==> src/rtl/pipe_trace_buffer.sv <==
// pipe_trace_buffer: circular trace buffer of per-stage pipeline PCs and
// stall/flush flags. arm_i clears and starts capture, trig_i starts a
// post-trigger window of POST_TRIG valid cycles, after which the buffer
// freezes in DONE and entries are popped oldest-first through rd_data_o.
// Optional feature macro: PIPE_TRACE_TIMESTAMP_EN prepends a free-running
// XLEN-bit cycle stamp to every entry.
`timescale 1ns/1ps

module pipe_trace_buffer #(
  parameter int XLEN      = 32,
  parameter int NSTAGE    = 5,
  parameter int DEPTH     = 16,
  parameter int POST_TRIG = 4,
`ifdef PIPE_TRACE_TIMESTAMP_EN
  localparam int ENTRY_W  = XLEN*(NSTAGE+1) + 2*NSTAGE,
`else
  localparam int ENTRY_W  = XLEN*NSTAGE + 2*NSTAGE,
`endif
  localparam int AW       = $clog2(DEPTH)
) (
  input  logic                     clk_i,
  input  logic                     rst_i,
  input  logic                     arm_i,
  input  logic                     trig_i,
  input  logic                     valid_i,
  input  logic [NSTAGE*XLEN-1:0]   stage_pc_i,
  input  logic [NSTAGE-1:0]        stall_i,
  input  logic [NSTAGE-1:0]        flush_i,
  input  logic                     rd_en_i,
  output logic [ENTRY_W-1:0]       rd_data_o,
  output logic                     rd_valid_o,
  output logic [AW:0]              count_o,
  output logic [1:0]               state_o,
  output logic                     overflow_o
);

  localparam logic [1:0] IDLE    = 2'd0;
  localparam logic [1:0] CAPTURE = 2'd1;
  localparam logic [1:0] POST    = 2'd2;
  localparam logic [1:0] DONE    = 2'd3;

  localparam int CW  = AW + 1;
  localparam int PCW = (POST_TRIG > 0) ? $clog2(POST_TRIG + 1) : 1;

  logic [AW-1:0]      wr_ptr;
  logic [AW-1:0]      rd_ptr;
  logic [PCW-1:0]     post_cnt;
  logic [ENTRY_W-1:0] mem [DEPTH];
  logic [ENTRY_W-1:0] entry;
  logic               write_en;
  logic               read_en;
  logic               full;

`ifdef PIPE_TRACE_TIMESTAMP_EN
  logic [XLEN-1:0] stamp;

  // Free-running cycle stamp, wraps naturally at XLEN bits
  always_ff @(posedge clk_i or posedge rst_i) begin
    if (rst_i) stamp <= '0;
    else       stamp <= stamp + 1'b1;
  end

  assign entry = {stamp, flush_i, stall_i, stage_pc_i};
`else
  assign entry = {flush_i, stall_i, stage_pc_i};
`endif

  // arm_i has priority over both capture writes and readout pops
  assign write_en = !arm_i && valid_i && (state_o == CAPTURE || state_o == POST);
  assign read_en  = !arm_i && rd_en_i && (state_o == DONE) && (count_o != '0);
  assign full     = (count_o == CW'(DEPTH));

  // Control: state machine, pointers, occupancy, overflow and post counter
  always_ff @(posedge clk_i or posedge rst_i) begin
    if (rst_i) begin
      state_o    <= IDLE;
      wr_ptr     <= '0;
      rd_ptr     <= '0;
      count_o    <= '0;
      post_cnt   <= '0;
      overflow_o <= 1'b0;
    end else if (arm_i) begin
      state_o    <= CAPTURE;
      wr_ptr     <= '0;
      rd_ptr     <= '0;
      count_o    <= '0;
      post_cnt   <= '0;
      overflow_o <= 1'b0;
    end else begin
      if (write_en) begin
        wr_ptr <= wr_ptr + 1'b1;
        if (full) begin
          // Oldest entry is being overwritten: drop it from the read side
          rd_ptr     <= rd_ptr + 1'b1;
          overflow_o <= 1'b1;
        end else begin
          count_o <= count_o + 1'b1;
        end
      end
      if (read_en) begin
        rd_ptr  <= rd_ptr + 1'b1;
        count_o <= count_o - 1'b1;
      end
      case (state_o)
        CAPTURE: begin
          if (trig_i) begin
            if (POST_TRIG == 0) begin
              state_o <= DONE;
            end else begin
              post_cnt <= PCW'(POST_TRIG);
              state_o  <= POST;
            end
          end
        end
        POST: begin
          if (valid_i) begin
            post_cnt <= post_cnt - 1'b1;
            if (post_cnt == PCW'(1)) state_o <= DONE;
          end
        end
        default: ;
      endcase
    end
  end

  // Entry storage: plain write port, contents survive reset
  always_ff @(posedge clk_i) begin
    if (write_en) mem[wr_ptr] <= entry;
  end

  // Registered readout: one-cycle latency, data held until next pop
  always_ff @(posedge clk_i or posedge rst_i) begin
    if (rst_i) begin
      rd_valid_o <= 1'b0;
      rd_data_o  <= '0;
    end else begin
      rd_valid_o <= read_en;
      if (read_en) rd_data_o <= mem[rd_ptr];
    end
  end

endmodule

==> config.mk <==
export PLATFORM = ihp-sg13g2
export DESIGN_NAME = pipe_trace_buffer
export DESIGN_NICKNAME = d
export VERILOG_FILES = /design/src/rtl/pipe_trace_buffer.sv
export SDC_FILE = /design/constraint.sdc
export NUM_CORES = 2
export LEC_CHECK = 0
export BUFFER_PORTS_ARGS = -buffer_cell sg13g2_buf_1
export CAP_MARGIN = 20
export CORE_ASPECT_RATIO = 2
export CORE_UTILIZATION = 61
export DETAILED_ROUTE_END_ITERATION = 8
export PLACE_DENSITY = 0.78
export SKIP_LAST_GASP = 1
export SLEW_MARGIN = 20
export SYNTH_ARGS = -nofsm -noshare
export SYNTH_HDL_FRONTEND = slang
export SYNTH_SLANG_ARGS = --single-unit
export TNS_END_PERCENT = 20
==> constraint.sdc <==
create_clock -name clk_i -period 4.5 [get_ports clk_i]
set_clock_uncertainty 0.2 [all_clocks]
set_input_delay 0.45 -clock clk_i [delete_from_list [all_inputs] [get_ports clk_i]]
set_output_delay 0.45 -clock clk_i [all_outputs]
set_load 0.01 [all_outputs]
* Word level (Yosys, flattened, before mapping)
Memories as Yosys holds them, arrays and structs flattened. A register that Yosys moved wholly into a read port is not among the register bits. Index checks and enable logic that the tools add are counted.
Storage, ports and cells: bits in registers 20, latch bits 0, RAM bits 2720, bits in read-only memories 0, input port bits 176, output and inout port bits 179, logic and storage cells 64, memories kept 1
Cells by class: $add $sub $neg 5, multipliers 0, div/mod/pow operators 0, $lt $le $gt $ge 0, equal/unequal tests 9, shifts and indexed selects 0, mux-type cells 24, bitwise gates (word level) 0, reductions and logical operators 18
Memories:
- mem | words 16, bits a word 170, rd ports 1, clocked after Yosys merged registers in 1, write ports 1, RTL line 48 | logic [ENTRY_W-1:0] mem [DEPTH];
Operators with widths (count):
- $mux 4 | 6
- $mux 5 | 4
- $mux 3 | 3
- $ne 3x3->1 const B | 3
- $reduce_bool 3->1 | 3
- $add 4x1->4 const B | 2
- $mux 2 | 4
- $pmux 3 s2 | 1
- $reduce_and 2->1 | 3
- $add 5x1->5 const B | 1
- $eq 5x5->1 const B | 1
- $logic_and 1x1->1 | 5
- $mux 1 | 5
- $reduce_bool 5->1 | 1
- $sub 5x1->5 const B | 1
- $eq 2x2->1 const B | 2
- $pmux 2 s2 | 1
- $reduce_and 4->1 | 1
- $reduce_bool 2->1 | 2
- $eq 3x1->1 const B | 1
- $ne 3x2->1 const B | 1
- $reduce_and 3->1 | 1
- $sub 3x1->3 const B | 1
- $eq 2x1->1 const B | 1
- 2 further kinds | 2

* Longest topological paths before layout
depth after elaboration 6, gate-level depth with buffers 11, mapped depth without buffers 6

* Worst setup path after synthesis
No wires, ideal clock.
path type input to register, start point input port valid_i, end point memory mem[8][100] (netlist name), library setup time 122 ps, arrival 1480 ps, required time 4178 ps, path slack 2698 ps, stages on the path 10, buffers on the path 6, path through buf_1 > and2_1 > buf_8 > nand4_1 > buf_4 > nor3_2 > buf_8 > buf_16 > buf_16 > mux2_1
Between the ends: longest elaborated chain between the ends 4
RTL lines:
- start, declared | RTL line 25 | input logic valid_i,
- $logic_and 1x1->1 (2 in a row) | RTL line 69 | assign write_en = !arm_i && valid_i && (state_o == CAPTURE || state_o == POST);
- $mux 1 | RTL line 128 | if (write_en) mem[wr_ptr] <= entry;
- $mux 1 (not written as such) | RTL line 128
- end, declared | RTL line 48
No other way between the ends.

* Final worst setup path
start point input port valid_i, end point memory mem[8][39] (netlist name)
The elaborated chain is that of the path after synthesis.

==> out/metrics.cfg <==
[routing]
vias = 77563
wl_per_cell_um = 39.5
avgViaCountPerCell = 6.40
drt_iter0_drc = 4113
wl_metal2_um = 269000
wl_um = 478000
wl_metal3_um = 195000
first_pass_iters = 5
drc = 0
metal4_length_um = 13100
ant_nets = 0

[clock_tree]
cts_tree = built
clk_latency_ns = 0.45
path_clk_slew_ns = 0.02
cts_sinks = 2910
cts_root_buf = buf_16
cts_buffers = 437
ctsHtreeMaxLevel = 6
cts.path.max_buffers = 4
cts_resized = 0

[worst_setup_path]
cp_max_fo = 8
crit_required_ns = 4.63
path_buf_inv = 4
rr_worst_depth = 7
worst_path_max_delay_cell = nor3_2
start_kind = primary input
crit_cells = 8
crit_family = buffers and inverters
reg2reg_to = mem[8][39]$_DFFE_PP_
setup.worst_path.start = valid_i
timing.rr.start = state_o[1]$_DFFE_PP0P_
cp_common_cell = buf_1
crit_end = mem[8][39]$_DFFE_PP_
r2r_slack_ns = 1.31
endpoint_kind = flip-flop
path_cells = dlygate4sd3_1 -> buf_1 -> and2_1 -> nand4_1 -> nor3_2 -> buf_1 -> buf_1 -> mux2_1
cpPeakStageDelay_ns = 0.68
critical_path_class = in -> reg
cp_data_arrival_time_ns = 3.34

[timing]
setup_tns_ns = 0
drv_fanout = 0
period_needed_ns = 3.20
tightest_slew_ns = 1.21
slew_headroom_pct = 51.8
hold_viol = 0
finalCritPeriodShare_pct = 71.2
whs_ns = 0.104
max_freq_ghz = 0.312
grt_setup_unrepaired = false
report.final.slew_viol_count = 0
finalSetupViolCount = 0

[pwr]
leakage_nw = 9010
power.switching_mw = 10.9
swShare_pct = 16.2
ir_worst_vdd_mv = 9.19
p_int_mw = 56.7
combPwrFrac_pct = 8.1
clockPowerShare_pct = 33.2
pwr_density_cell_nw_per_um2 = 240
pwr-share-seq_pct = 58.8

[floorplanning]
coreArea_um2 = 393000
fp.dieH_um = 924
io_pins = 355
fp-row-count = 234
start_util_pct = 61.4
tap_cells = 0
die_area_um2 = 443000
die_w_um = 479

[grt]
grt_pass1_vias = 83927
grt_max_degree = 9
grt_pass1_wl_um = 703000
antenna_found_initial = 15
track_usage_pct = 13.6
gr-total-overflow = 0

[worst_hold_path]
holdPathStages = 1
hold_class = reg -> reg

[placed_design]
portBuffers = 354
detailed_place_hpwl_um = 360000
place_congestion = 0.493
place_area_um2 = 259000

[job]
drv_cap = 0

[final_layout]
fin_area_um2 = 282000
areaGrowthSynthToFinish_pct = 17.0
nets = 12262
register_area_um2 = 143000
multi_input_area_um2 = 83800
fillers = 15175
drive_gt1_share_pct = 4.91

[outcome]
status = finished clean

[yosys]
avgSynthCellArea_um2 = 29.8
synth_seq_cells = 2910
yosys_warnings = 1
synth_cell_types = 35
synthCells = 8080
yosysSeqAreaShare_pct = 59.1
syn_area_um2 = 241000

==> Yosys cell counts <==
cell / n / area [um2]
buf_2: 116 / 1050
buf_16: 95 / 4310
tiehi: 1 / 7.26
mux4_1: 680 / 25900
and2_1: 6 / 54.4
nand4_1: 4 / 43.5
nand3b_1: 1 / 12.7
dfrbpq_1: 2910 / 143000
nor4_1: 1 / 10.9
nor2_2: 6 / 65.3
a22oi_1: 344 / 3730
nor3_1: 4 / 36.3
or3_1: 1 / 12.7
nand2b_1: 4 / 36.3
and4_1: 1 / 14.5
xor2_1: 3 / 43.5
buf_8: 196 / 4620
nand2_1: 8 / 58.1
nor2b_1: 10 / 90.7
a221oi_1: 2 / 29.0
xnor2_1: 5 / 72.6
nor4_2: 1 / 21.8
nor2_1: 22 / 160
nand2_2: 2 / 21.8
or2_1: 4 / 36.3
a21oi_1: 175 / 1590
or4_1: 1 / 14.5
buf_4: 71 / 1030
mux2_1: 2728 / 49500
a21o_1: 171 / 2170
o21ai_1: 3 / 27.2
nand3_1: 2 / 18.1
inv_1: 10 / 54.4
buf_1: 489 / 3550
nor3_2: 3 / 49.0
==> layer usage <==
layer	GRT usage [%]	vias to the layer above	part of all wire (%)
Metal2	35.2	37588	56
Metal5	0	-	0.037
Metal3	19.9	1433	41
Metal4	0.436	27	2.7
Metal1	-	38515	-
==> state kept, by name, indices dropped and copies added (netlist names) <==
register / cells
mem: 2720
rd_data_o: 170
count_o: 5
rd_ptr: 4
wr_ptr: 4
post_cnt: 3
state_o: 2
overflow_o: 1
rd_valid_o: 1
==> cell type report <==
cell class                 count  share of cell area (%)
antenna                        5                 0.00965
clock buffer                 457                    7.35
clock inverter                 1                 0.00257
inverter                      10                  0.0193
multi-input combinational   4192                    29.7
sequential                  2910                    50.5
tie                         2720                    7.00
timing repair buffer        1815                    5.37
==> layout by cell type (no fill, tap or decap), drive strengths merged, types with 7 or more instances in the layout <==
cell and n:
nand2 10, mux2 2728, tiehi 2720, nor2 28
nor2b 10, dfrbpq 2910, a22oi 344, a21o 171
dlygate4sd3 169, mux4 680, a21oi 175, inv 11
buf 2103, nor3 7
==> worst min path at each step <==
| stage | startpoint | to | slack (ns) |
|---|---|---|---|
| after floorplan | overflow_o$_DFFE_PP0P_ | overflow_o$_DFFE_PP0P_ | 0.09 |
| after CTS | rd_en_i | count_o[4]$_DFFE_PP0P_ | 0.008 |
| final | rd_data_o[16]$_DFFE_PP0P_ | rd_data_o[16]$_DFFE_PP0P_ | 0.10 |
| after global placement | overflow_o$_DFFE_PP0P_ | overflow_o$_DFFE_PP0P_ | 0.09 |
| after global routing | rd_en_i | count_o[4]$_DFFE_PP0P_ | 0.03 |
| after detailed placement | overflow_o$_DFFE_PP0P_ | overflow_o$_DFFE_PP0P_ | 0.09 |
==> logic make-up after synthesis <==
| family | share of synthesized area (%) |
|---|---|
| AND/OR/NAND/NOR | 0.314 |
| flip-flops | 59.1 |
| XOR/XNOR | 0.0482 |
| buffers and inverters | 6.07 |
| other | 0.00301 |
| multiplexers | 31.3 |
| AO/OA/AOI/OAI | 3.13 |
==> per-stage QoR <==
step	worst slack, ns	total power, mW	instances	util (%)
6_report	1.30	67.7	12110	71.8
5_1_grt	1.07	69.2	12106	71.8
4_1_cts	1.27	67.6	12105	71.8
3_5_place_dp	1.17	45.3	11478	65.8
3_3_place_gp	1.21	45.1	11478	65.8
2_1_floorplan	0.418	43.7	10799	-
==> power groups by stage <==
| stage | Combinational, mW | Sequential [mW] | Clock [mW] |
|---|---|---|---|
| floorplan | 3.98 | 39.7 | 0 |
| global route | 5.90 | 40.0 | 23.3 |
| detailed placement | 5.26 | 40.0 | 0 |
| global placement | 5.17 | 39.9 | 0 |
| CTS | 5.43 | 39.8 | 22.4 |
| finish | 5.46 | 39.8 | 22.4 |
==> repair_timing <==
item / CTS / global route
setup buffers: 0 / 0
hold buffers: 169 / 0
hold endpoints to repair: 808 / 0
setup endpoints to repair: 0 / 0
No activity file was read; power rests on OpenSTA's default activity.
